## src/rtl/iod_tx_ddrx4_word_feeder.sv

```systemverilog
// Fabric-side feeder for one DDRX4 TX IOD lane: gears 8-bit words into nibbles,
// sequences the IOD TX_SYNC_RST after reset, and emits training/idle fill.
module iod_tx_ddrx4_word_feeder #(
  parameter bit          LSB_FIRST     = 1'b1,
  parameter logic [3:0]  IDLE_PATTERN  = 4'b0000,
  parameter logic [3:0]  TRAIN_PATTERN = 4'b0101,
  parameter int unsigned TRAIN_LEN     = 16,
  parameter int unsigned RST_HOLD_CYC  = 8
) (
  input  logic       i_fab_clk,
  input  logic       i_arst,
  input  logic       i_tx_en,
  input  logic       i_train_req,
  input  logic [7:0] i_data_in,
  input  logic       i_data_valid,
  output logic       o_data_ready,
  output logic [3:0] o_tx_data_0,
  output logic [1:0] o_oe_data_0,
  output logic       o_tx_sync_rst,
  output logic       o_train_done,
  output logic       o_underrun
);

  // state | meaning
  // HOLD  | TX_SYNC_RST held high for RST_HOLD_CYC cycles after reset release
  // IDLE  | idle pattern, waiting for training request or TX_EN
  // TRAIN | training pattern burst of TRAIN_LEN cycles
  // DATA  | gearing accepted words into nibbles
  typedef enum logic [1:0] {S_HOLD, S_IDLE, S_TRAIN, S_DATA} state_t;

  localparam logic [7:0] HOLD_LOAD  = 8'(RST_HOLD_CYC - 1);
  localparam logic [7:0] TRAIN_LOAD = 8'(TRAIN_LEN - 1);

  state_t     r_state, w_state_nxt;
  logic [7:0] r_cnt, w_cnt_nxt;
  logic [7:0] r_word, w_word_nxt;
  logic       r_wv, w_wv_nxt;
  logic       r_ph, w_ph_nxt;
  logic       r_any_acc, w_any_acc_nxt;
  logic       r_train_pend, w_train_pend_nxt;
  logic [3:0] r_tx_data, w_tx_data_nxt;
  logic [1:0] r_oe, w_oe_nxt;
  logic       r_sync_rst, w_sync_rst_nxt;
  logic       r_train_done, w_train_done_nxt;
  logic       r_underrun, w_underrun_nxt;

  logic       w_exit_req, w_word_end, w_to_train, w_ready, w_accept;
  logic [3:0] w_nib_first, w_nib_second;

  assign w_exit_req   = !i_tx_en | i_train_req | r_train_pend;
  assign w_word_end   = !r_wv | r_ph;
  assign w_to_train   = i_train_req | r_train_pend;
  // No new word while the current one still owes its first nibble, nor while leaving DATA.
  assign w_ready      = (r_state == S_DATA) & w_word_end & !w_exit_req;
  assign w_accept     = i_data_valid & w_ready;
  assign w_nib_first  = LSB_FIRST ? r_word[3:0] : r_word[7:4];
  assign w_nib_second = LSB_FIRST ? r_word[7:4] : r_word[3:0];

  always_comb begin
    w_state_nxt      = r_state;
    w_cnt_nxt        = r_cnt;
    w_word_nxt       = r_word;
    w_wv_nxt         = r_wv;
    w_ph_nxt         = r_ph;
    w_any_acc_nxt    = r_any_acc;
    w_train_pend_nxt = r_train_pend;
    w_tx_data_nxt    = IDLE_PATTERN;
    w_oe_nxt         = 2'b00;
    w_sync_rst_nxt   = r_sync_rst;
    w_train_done_nxt = r_train_done;
    w_underrun_nxt   = 1'b0;
    case (r_state)
      S_HOLD: begin
        if (r_cnt == 8'd0) begin
          w_sync_rst_nxt = 1'b0;
          w_state_nxt    = S_IDLE;
        end else begin
          w_cnt_nxt = r_cnt - 8'd1;
        end
      end
      S_IDLE: begin
        w_oe_nxt = i_tx_en ? 2'b11 : 2'b00;
        if (i_train_req) begin
          w_state_nxt      = S_TRAIN;
          w_cnt_nxt        = TRAIN_LOAD;
          w_train_done_nxt = 1'b0;
        end else if (i_tx_en) begin
          w_state_nxt      = S_DATA;
          w_any_acc_nxt    = 1'b0;
          w_train_pend_nxt = 1'b0;
        end
      end
      S_TRAIN: begin
        w_oe_nxt      = 2'b11;
        w_tx_data_nxt = TRAIN_PATTERN;
        if (r_cnt == 8'd0) begin
          w_train_done_nxt = 1'b1;
          w_state_nxt      = S_IDLE;
        end else begin
          w_cnt_nxt = r_cnt - 8'd1;
        end
      end
      S_DATA: begin
        w_oe_nxt = 2'b11;
        if (i_train_req) w_train_pend_nxt = 1'b1;
        if (r_wv) begin
          w_tx_data_nxt = r_ph ? w_nib_second : w_nib_first;
          if (!r_ph) begin
            w_ph_nxt = 1'b1;
          end else if (w_accept) begin
            w_word_nxt = i_data_in;
            w_ph_nxt   = 1'b0;
          end else begin
            w_wv_nxt = 1'b0;
          end
        end else begin
          w_underrun_nxt = r_any_acc;
          if (w_accept) begin
            w_word_nxt = i_data_in;
            w_wv_nxt   = 1'b1;
            w_ph_nxt   = 1'b0;
          end
        end
        if (w_accept) w_any_acc_nxt = 1'b1;
        if (w_exit_req && w_word_end) begin
          if (w_to_train) begin
            w_state_nxt      = S_TRAIN;
            w_cnt_nxt        = TRAIN_LOAD;
            w_train_done_nxt = 1'b0;
          end else begin
            w_state_nxt = S_IDLE;
          end
        end
      end
      default: w_state_nxt = S_HOLD;
    endcase
  end

  always_ff @(posedge i_fab_clk or posedge i_arst) begin
    if (i_arst) begin
      r_state      <= S_HOLD;
      r_cnt        <= HOLD_LOAD;
      r_word       <= 8'd0;
      r_wv         <= 1'b0;
      r_ph         <= 1'b0;
      r_any_acc    <= 1'b0;
      r_train_pend <= 1'b0;
      r_tx_data    <= IDLE_PATTERN;
      r_oe         <= 2'b00;
      r_sync_rst   <= 1'b1;
      r_train_done <= 1'b0;
      r_underrun   <= 1'b0;
    end else begin
      r_state      <= w_state_nxt;
      r_cnt        <= w_cnt_nxt;
      r_word       <= w_word_nxt;
      r_wv         <= w_wv_nxt;
      r_ph         <= w_ph_nxt;
      r_any_acc    <= w_any_acc_nxt;
      r_train_pend <= w_train_pend_nxt;
      r_tx_data    <= w_tx_data_nxt;
      r_oe         <= w_oe_nxt;
      r_sync_rst   <= w_sync_rst_nxt;
      r_train_done <= w_train_done_nxt;
      r_underrun   <= w_underrun_nxt;
    end
  end

  assign o_data_ready  = w_ready;
  assign o_tx_data_0   = r_tx_data;
  assign o_oe_data_0   = r_oe;
  assign o_tx_sync_rst = r_sync_rst;
  assign o_train_done  = r_train_done;
  assign o_underrun    = r_underrun;

endmodule

```

## config.mk

```make
export PLATFORM = ihp-sg13g2
export DESIGN_NAME = iod_tx_ddrx4_word_feeder
export DESIGN_NICKNAME = d
export VERILOG_FILES = /design/src/rtl/iod_tx_ddrx4_word_feeder.sv
export SDC_FILE = /design/constraint.sdc
export NUM_CORES = 1
export LEC_CHECK = 0
export BUFFER_PORTS_ARGS = -buffer_cell sg13g2_buf_4
export CORE_UTILIZATION = 45
export CTS_BUF_LIST = sg13g2_buf_4 sg13g2_buf_8
export DETAILED_ROUTE_END_ITERATION = 16
export PLACE_DENSITY = 0.7
export SLEW_MARGIN = 20
export SYNTH_ARGS = -nofsm -noshare
export SYNTH_HDL_FRONTEND = slang
export SYNTH_SLANG_ARGS = --single-unit
```

## constraint.sdc

```tcl
create_clock -name i_fab_clk -period 1 [get_ports i_fab_clk]
set_input_delay 0.05 -clock i_fab_clk [delete_from_list [all_inputs] [get_ports i_fab_clk]]
set_output_delay 0.05 -clock i_fab_clk [all_outputs]
set_load 0.005 [all_outputs]
```

==> summary.md, run 1 <==
| Metric | Value |
|---|---|
| Sequential element share of the synthesized area | 57.5% |
| Clock transition at the registers of the reported paths | 0.04 ns |
| Largest area contributor in the netlist | dfrbpq_1 |
| Ys flop type | dfrbpq_1 |
| Nets | 205 |
| Syn. warnings | 1 |
| Num CTS Buffers | 9 |
| Area after DPL | 2970 µm² |
| Worst slew pin tran | 0.223 ns |
| Area delta synth->final | 26.7% |
| RSZ-0062 raised after global routing | yes |
| WL Metal2 | 2.24 mm |
| I/O pin total | 23 |
| Synth top area share | 57.5% |
| Fmax | 989 MHz |
| Total wire length | 4.36 mm |
| Clk Latency, worst-skew pair | 0.22 ns |
| Setup violators final | 2 |
| CTS root buffer | buf_4 |
| Mapped Area | 2560 µm² |
| Critical Path RT | 1.07 ns |
| FF-to-FF path depth | 5 |
| Hold wc startpoint | i_data_in[2] |
| Die ar. | 12200 µm² |
| Die H | 110 µm |
| Share of cells above drive strength 1 | 24.0% |
| Worst min path class | input port to register |
| Vias in the first global route | 1260 |
| Failing checks | negative setup slack |
| Peak supply drop | 10.9 mV |
| Status | finished, violations left |
| Antenna violations before repair | 0 |
| Worst flop-to-flop path startpoint | r_cnt[2] |
| Hold-fix buffers at CTS | 0 |
| GRT overflow | 0 |
| MaxCap Viol Count | 0 |
| Core area | 5380 µm² |
| Crit path launch type | register |
| Well tap count | 0 |
| Crit path DAT | 1.09 ns |
| Hold Violations, Final | 0 |
| CP max-delay cell | nor4_2 |
| Via count | 1187 |
| Routed Metal3 length | 1.90 mm |
| RR Endpoint | r_cnt[2] |
| Starting Density | 47.5% |
| ANT nets after route | 0 |
| R2r setup slk | -0.01 ns |
| Pin count of the biggest net entering global routing | 9 |
| Global-route wire length before repair | 7.14 mm |
| Syn Nets | 147 |
| Most frequent cells after synthesis | 30 x dfrbpq_1, 14 x a21oi_1, 12 x mux2_1 |
| Port bufs | 22 |
| All-layer global routing usage | 5.46% |
| Crit-path max FO | 4 |
| Iteration-0 DRC Markers | 99 |
| Clock sink total | 30 |
| Crit path from | r_cnt[2] |
| # diodes | 0 |
| Largest cells by area after synthesis | dfrbpq_1 57%, mux2_1 8.5%, a21oi_1 5.0%, nand3_1 2.8%, nor2_1 2.6% |
| Leakage | 154 nW |
| Multi-input gate area | 1030 µm² |
| Design area | 3240 µm² |
| Metal4 wire len | 221 µm |
| Placed Cells | 171 |
| FILL cells | 277 |
| H-tree levels | 3 |
| Sequential cell area | 1480 µm² |
| Rel. slew slack | 91.1% |
| Slew Viols, Final | 0 |
| Crit path cell chain | nand3_1, nor4_2, buf_1, nor2b_2, a221oi_1 |
| Die width | 110 µm |
| Yosys cell types | 27 |
| Site Rows | 19 |
| CP Capture Point | r_cnt[2] |
| Synth Instances | 134 |
| Post-DP HPWL | 3.11 mm |
| Post-DR wirelength/cell | 22.7 µm |
| Max-fanout violation count | 0 |
| CTS Buffer Depth | 2 |
| Min Tclk post-route | 1.01 ns |
| Crit end category | register |
| DR pass1 iterations | 4 |
| Final non-filler cell total | 192 |
| Synthesized area per cell | 19.1 µm² |
| CTS tree | done |
| Slowest cell delay on critical path | 0.22 ns |
| Fin Clk Skew | 0.00717 ns |
| Setup ws final | -0.0114 ns |
| DRC errors left | 0 |
| Routability cong. | 0.467 |
| Tcrit/Tclk final | 101% |
| Most frequent cell after synthesis | dfrbpq_1 |
| Cell Pwr Density | 685 nW/µm² |
| Worst Setup Path Type | register to register |
| Vias per inst | 6.18 |
| #FFs+latches synth | 30 |
sequential cells by signal, summed over array words and instances (netlist names), 2 cells and up:
name         cells
r_state          2
r_word           8
o_tx_data_0      4
r_cnt            8
repair_timing:
item                                    4_1_cts  5_1_grt
resized for setup                             1       11
pin swaps                                     2        8
setup buffers                                 3        7
endpoints found under the setup margin        5       21
area by class of cell:
| type | instances | area share, % |
|---|---|---|
| Clock buffer | 9 | 4.03 |
| Clock inverter | 2 | 0.336 |
| Inverter | 6 | 1.01 |
| Multi-Input combinational cell | 91 | 31.7 |
| Sequential cell | 30 | 45.5 |
| Timing Repair Buffer | 54 | 17.4 |
kinds of logic after synthesis:
logic type	Yosys count	share of synthesized area [%]
buffers and inverters	13	3.97
AOI/OAI and AO/OA	27	10.5
DFF	30	57.5
and+or+nand+nor	52	19.5
muxes	12	8.52
worst min path at each step:
stage,cells past startpoint,slack (ns),end
6_report,2,0.03,r_word[2]
2_1_floorplan,1,0.18,r_word[0]
3_3_place_gp,2,0.24,r_word[1]
5_1_grt,2,0.005,r_word[1]
4_1_cts,2,0.02,r_word[2]
3_5_place_dp,2,0.25,r_word[1]
metrics by stage:
step | hold slack [ns] | util (%) | TNS, ns | setup WS, ns | power (mW)
floorplan | 0.179 | - | -0.431 | -0.0539 | 1.59
global placement | 0.245 | 55.2 | 0 | 0.0197 | 1.62
detailed placement | 0.246 | 55.2 | -0.00602 | -0.00602 | 1.62
CTS | 0.0188 | 58.3 | -0.0297 | -0.0174 | 2.23
global route | 0.00517 | 60.2 | -0.222 | -0.0569 | 2.29
finish | 0.0266 | 60.2 | -0.0121 | -0.0114 | 2.22
where the power goes:
group	switching, mW	internal (mW)
combinational	0.0280	0.0265
clock	0.277	0.334
sequential	0	1.55
total	0.305	1.91
critical path: cells and delay by family, from the launching register on:
family | cells | cell delay, ns
compound gates | 1 | 0.13
buf+inv | 1 | 0.12
simple gates | 3 | 0.42
flops | 1 | 0.19
layer usage:
layer | vias to the layer above | GRT usage [%] | share of wire (%)
Metal4 | 0 | 0.119 | 5.1
Metal3 | 40 | 8.13 | 44
Metal5 | - | 0 | 0
Metal1 | 611 | - | -
Metal2 | 536 | 14.4 | 51
layout by cell type, fill, tap and decap left out, drive strengths merged:
master and count:
or4 1, nand3 8, nor2b 4, a21o 5, mux2 12, nor3 5, nor2 9, a221oi 1
nand2b 5, inv 8, nand3b 2, nand2 6, a21oi 14, and3 2, dfrbpq 30, nor4 4
buf 63, or3 1, or2 3, nand4 1, and2 1, o21ai 7
Power figures use the tool's default switching activity.
==> run 2: changes to the inputs <==
--- a/config.mk
+++ b/config.mk
@@ -9,7 +9,7 @@
 export CORE_UTILIZATION = 45
 export CTS_BUF_LIST = sg13g2_buf_4 sg13g2_buf_8
 export DETAILED_ROUTE_END_ITERATION = 16
-export PLACE_DENSITY = 0.7
+export PLACE_DENSITY = 0.67
 export SLEW_MARGIN = 20
 export SYNTH_ARGS = -nofsm -noshare
 export SYNTH_HDL_FRONTEND = slang
==> constraint.sdc (replaced) <==
create_clock -name i_fab_clk -period 1.2 [get_ports i_fab_clk]
set_input_delay 0.06 -clock i_fab_clk [delete_from_list [all_inputs] [get_ports i_fab_clk]]
set_output_delay 0.06 -clock i_fab_clk [all_outputs]
set_load 0.005 [all_outputs]
==> summary.md, run 2 (synthesis gave the netlist of run 1 again) <==
| Metric | Value |
|---|---|
| Well tap count | 0 |
| Finished Core Util | 56.7% |
| Global routing's busiest layer | Metal2 |
| Fin Setup TNS | 0 ns |
| # diodes | 0 |
| Worst slew pin tran | 0.271 ns |
| Max-fanout violation count | 0 |
| GR Metal2 Demand/Resource | 13.7% |
| CTS tree | done |
| Fin Clk Skew | 0.00417 ns |
| Vias per inst | 6.12 |
| Metal4 usage | 0% |
| Antenna violations before repair | 0 |
| Core area | 5380 µm² |
| Pin count of the biggest net entering global routing | 9 |
| CTS Buffer Depth | 2 |
| Slew Viols, Final | 0 |
| CTS root buffer | buf_4 |
| Fmax | 928 MHz |
| Via count | 1059 |
| Crit path launch type | register |
| Iteration-0 DRC Markers | 65 |
| Die ar. | 12200 µm² |
| Status | complete, no violations |
| MaxCap Viol Count | 0 |
| Area delta synth->final | 19.4% |
| Total wire length | 4.15 mm |
| Port bufs | 22 |
| Vias in the first global route | 1123 |
| Starting Density | 47.5% |
| Tcrit/Tclk final | 89.8% |
| ANT nets after route | 0 |
| Cell Pwr Density | 606 nW/µm² |
| Leakage | 165 nW |
| GRT overflow | 0 |
| I/O pin total | 23 |
| Site Rows | 19 |
| Clock sink total | 30 |
| Hold Violations, Final | 0 |
| Crit path DAT | 1.02 ns |
| Most frequent cells in the layout | 31 x buf_4, 30 x dfrbpq_1, 14 x a21oi_1, 12 x mux2_1, 9 x nor2_1 |
| Grt Metal3 use | 7.75% |
| Routability cong. | 0.455 |
| Nets | 186 |
| All-layer global routing usage | 5.17% |
| Crit end category | output port |
| Clock transition at the registers of the reported paths | 0.04 ns |
| DRC errors left | 0 |
| Die H | 110 µm |
| Post-DR wirelength/cell | 24.0 µm |
| Leading cell type in the layout, fill and taps excluded | buf_4 |
| Clk Latency, worst-skew pair | 0.21 ns |
| Setup violators final | 0 |
| H-tree levels | 3 |
| Peak supply drop | 2.63 mV |
| Hold-fix buffers at CTS | 0 |
| Die width | 110 µm |
| Num CTS Buffers | 9 |
| Crit-path max FO | 7 |
| Resize count post-CTS | 0 |
| Post-DP HPWL | 3.16 mm |
| Min Tclk post-route | 1.08 ns |
| Critical Path RT | 1.14 ns |
| Share of cells above drive strength 1 | 22.5% |
| Worst min path class | input port to register |
| Hold slack final | 0.0341 ns |
| RSZ-0062 raised after global routing | no |
| Global-route wire length before repair | 6.73 mm |
| Worst Setup Path Type | register to output port |
| DR pass1 iterations | 4 |
| Rel. slew slack | 89.2% |
## run 2: cell count changes in the layout (fill, tap and decap cells not counted)
cell	previous run	this run
nor4_1	1	3
buf_1	28	8
nor2b_2	2	1
nor2b_1	2	3
nor4_2	3	1
buf_2	3	5
nor3_1	2	4
buf_4	32	31
dfrbpq_1	27	30
dfrbpq_2	3	0
nor3_2	3	1
## run 2: critical path: stages (launching register included)
cell and delay [ns]:
dfrbpq_1 0.24, nand4_1 0.18, buf_1 0.13, nor3_1 0.12
buf_4 0.13
## run 2: routing by layer
| layer | routed length (µm) | vias up |
|---|---|---|
| Metal4 | 39 | 0 |
| Metal5 | 0 | - |
| Metal3 | 1790 | 8 |
| Metal2 | 2320 | 478 |
| Metal1 | - | 573 |
## run 2: repair_timing
action | CTS | global route
setup buffers | 0 | 2
hold endpoints to repair | 0 | 0
setup endpoints to repair | 0 | 1
## run 2: stage by stage
step | cells | instance area (µm²) | worst slack [ns] | power (mW)
6_report | 173 | 3050 | 0.122 | 1.85
3_3_place_gp | 160 | 2890 | 0.142 | 1.35
3_5_place_dp | 160 | 2890 | 0.129 | 1.35
2_1_floorplan | 134 | 2560 | 0.118 | 1.32
4_1_cts | 171 | 3040 | 0.0917 | 1.86
5_1_grt | 173 | 3050 | 0.0250 | 1.91
## run 2: layout make-up
class | instances | area (µm²)
clock buffers | 9 | 131
clock inverters | 2 | 10.9
fillers | 284 | 2330
inverters | 6 | 32.7
multi-input cells | 91 | 985
flip-flops and latches | 30 | 1470
repair buffers | 35 | 423
## run 2: final timing paths
path / start / end / slack [ns] / cells past startpoint
setup reg to reg: r_cnt[0] / r_cnt[6] / 0.14 / 5
max in group asynchronous: i_arst / o_tx_data_0[2] / 0.71 / 4
min in group asynchronous: i_arst / r_cnt[1] / 0.13 / 2
hold / removal: i_data_in[1] / r_word[1] / 0.03 / 2
setup / recovery: r_state[0] / o_data_ready / 0.12 / 4
hold reg to reg: r_any_acc / o_underrun / 0.29 / 2
## run 2: power breakdown
group / switching (mW) / internal [mW]
Combinational: 0.0231 / 0.0223
Sequential: 0 / 1.29
Clock: 0.231 / 0.278
==> run 3: changes to the inputs <==
==> constraint.sdc (replaced) <==
create_clock -name i_fab_clk -period 1.1 [get_ports i_fab_clk]
set_input_delay 0.055 -clock i_fab_clk [delete_from_list [all_inputs] [get_ports i_fab_clk]]
set_output_delay 0.055 -clock i_fab_clk [all_outputs]
set_load 0.005 [all_outputs]
==> summary.md, run 3 (synthesis gave the netlist of run 1 again) <==
| Metric | Value |
|---|---|
| FILL cells | 296 |
| Post-DR wirelength/cell | 23.4 µm |
| Vias per inst | 6.01 |
| WL Metal2 | 2.35 mm |
| Leakage | 159 nW |
| ANT nets after route | 0 |
| Core area | 5380 µm² |
| Die H | 110 µm |
| Status | complete, no violations |
| All-layer global routing usage | 5.25% |
| Global-route wire length before repair | 6.88 mm |
| Clock sink total | 30 |
| RSZ-0062 raised after global routing | no |
| Worst Setup Path Type | register to register |
| Slew Viols, Final | 0 |
| MaxCap Viol Count | 0 |
| Total wire length | 4.21 mm |
| Post-DP HPWL | 3.36 mm |
| Min Tclk post-route | 1.00 ns |
| Port bufs | 22 |
| Crit path DAT | 1.10 ns |
| RR Endpoint | r_word[0] |
| DRC errors left | 0 |
| Tcrit/Tclk final | 91.2% |
| Starting Density | 47.5% |
| GRT overflow | 0 |
| Top layer used by detailed routing | Metal4 |
| Well tap count | 0 |
| Share of cells above drive strength 1 | 21.1% |
| Max-fanout violation count | 0 |
| Hold Violations, Final | 0 |
| Critical Path RT | 1.20 ns |
| Hold-fix buffers at CTS | 0 |
| # diodes | 0 |
| Nets | 193 |
| Hold wc startpoint | i_data_in[5] |
| Fin Clk Skew | 0.00373 ns |
| Crit path launch type | register |
| DR pass1 iterations | 4 |
| Pin count of the biggest net entering global routing | 9 |
| Leading cell type in the layout, fill and taps excluded | buf_4 |
| Fmax | 997 MHz |
| CTS Buffer Depth | 2 |
| Die ar. | 12200 µm² |
| Worst min path class | input port to register |
| Setup violators final | 0 |
| FF-to-FF path depth | 5 |
| Site Rows | 19 |
| CP Capture Point | r_word[0] |
| Vias in the first global route | 1116 |
| H-tree levels | 3 |
| Iteration-0 DRC Markers | 59 |
| Routability cong. | 0.470 |
| Crit-path max FO | 8 |
| I/O pin total | 23 |
| Crit end category | register |
| Worst flop-to-flop path startpoint | r_state[1] |
| Num CTS Buffers | 9 |
| Clock transition at the registers of the reported paths | 0.04 ns |
| Antenna violations before repair | 0 |
| Most frequent cells in the layout | 31 x buf_4, 29 x dfrbpq_1, 17 x buf_1, 14 x a21oi_1, 12 x mux2_1 |
| Routed Metal3 length | 1.80 mm |
| Worst slew pin tran | 0.302 ns |
| Metal4 wire len | 67 µm |
| CTS root buffer | buf_4 |
| Cell Pwr Density | 649 nW/µm² |
| CTS tree | done |
| Rel. slew slack | 87.9% |
| Area delta synth->final | 21.3% |
| Via count | 1082 |
| R2r setup slk | 0.1 ns |
| Clk Latency, worst-skew pair | 0.22 ns |
| Crit path from | r_state[1] |
| Final non-filler cell total | 180 |
| Die width | 110 µm |
| Placed Cells | 168 |
| Peak supply drop | 3.53 mV |
| Fin Setup TNS | 0 ns |
==> run 3: changes by cell type in the layout (fill, tap and decap cells not counted), sizes merged <==
| cell | previous run | this run |
|---|---|---|
| buf | 44 | 51 |
==> run 3: per-stage QoR <==
step | utilization, % | hold slack, ns | worst slack, ns | cell area [µm²] | power (mW)
final | 57.7 | 0.0277 | 0.0973 | 3100 | 2.01
after global routing | 57.7 | 0.00774 | 0.00239 | 3100 | 2.08
after detailed placement | 54.9 | 0.252 | 0.0993 | 2950 | 1.48
after global placement | 54.9 | 0.249 | 0.142 | 2950 | 1.48
after floorplan | - | 0.184 | 0.0181 | 2560 | 1.44
after CTS | 57.5 | 0.0221 | 0.0229 | 3090 | 2.03
==> run 3: cell type report <==
| class | count | area [µm²] | share of cell area [%] |
|---|---|---|---|
| inverters | 6 | 32.7 | 1.05 |
| clock buffers | 9 | 131 | 4.21 |
| flip-flops and latches | 30 | 1470 | 47.5 |
| multi-input cells | 91 | 985 | 31.8 |
| clock inverters | 2 | 10.9 | 0.351 |
| repair buffers | 42 | 470 | 15.2 |
==> run 3: worst min path at each step <==
stage | end | slack, ns | cells after the start
CTS | r_word[4] | 0.02 | 2
detailed placement | r_word[4] | 0.25 | 2
floorplan | r_word[0] | 0.18 | 1
finish | r_word[5] | 0.03 | 2
global route | r_word[4] | 0.008 | 2
global placement | r_word[5] | 0.25 | 2
==> run 3: report_power, final <==
part | total (mW) | switching [mW] | internal, mW
clock | 0.551 | 0.247 | 0.303
combinational | 0.0492 | 0.0249 | 0.0243
sequential | 1.41 | 0 | 1.41
==> run 3: repair_timing <==
item,4_1_cts,5_1_grt
setup buffers,0,1
gates resized for setup,0,1
endpoints found under the setup margin,0,2
==> run 3: critical path, cell delays in order, from the launching register on <==
cell and delay, ns:
dfrbpq_2 0.22, nand4_1 0.13, buf_1 0.10, nor3_2 0.08
buf_2 0.16, mux2_1 0.19
==> run 3: per-layer routing <==
metal	up-vias	GRT usage, %
Metal1	587	-
Metal2	471	13.5
Metal3	24	8.19
Metal4	0	0
Metal5	-	0
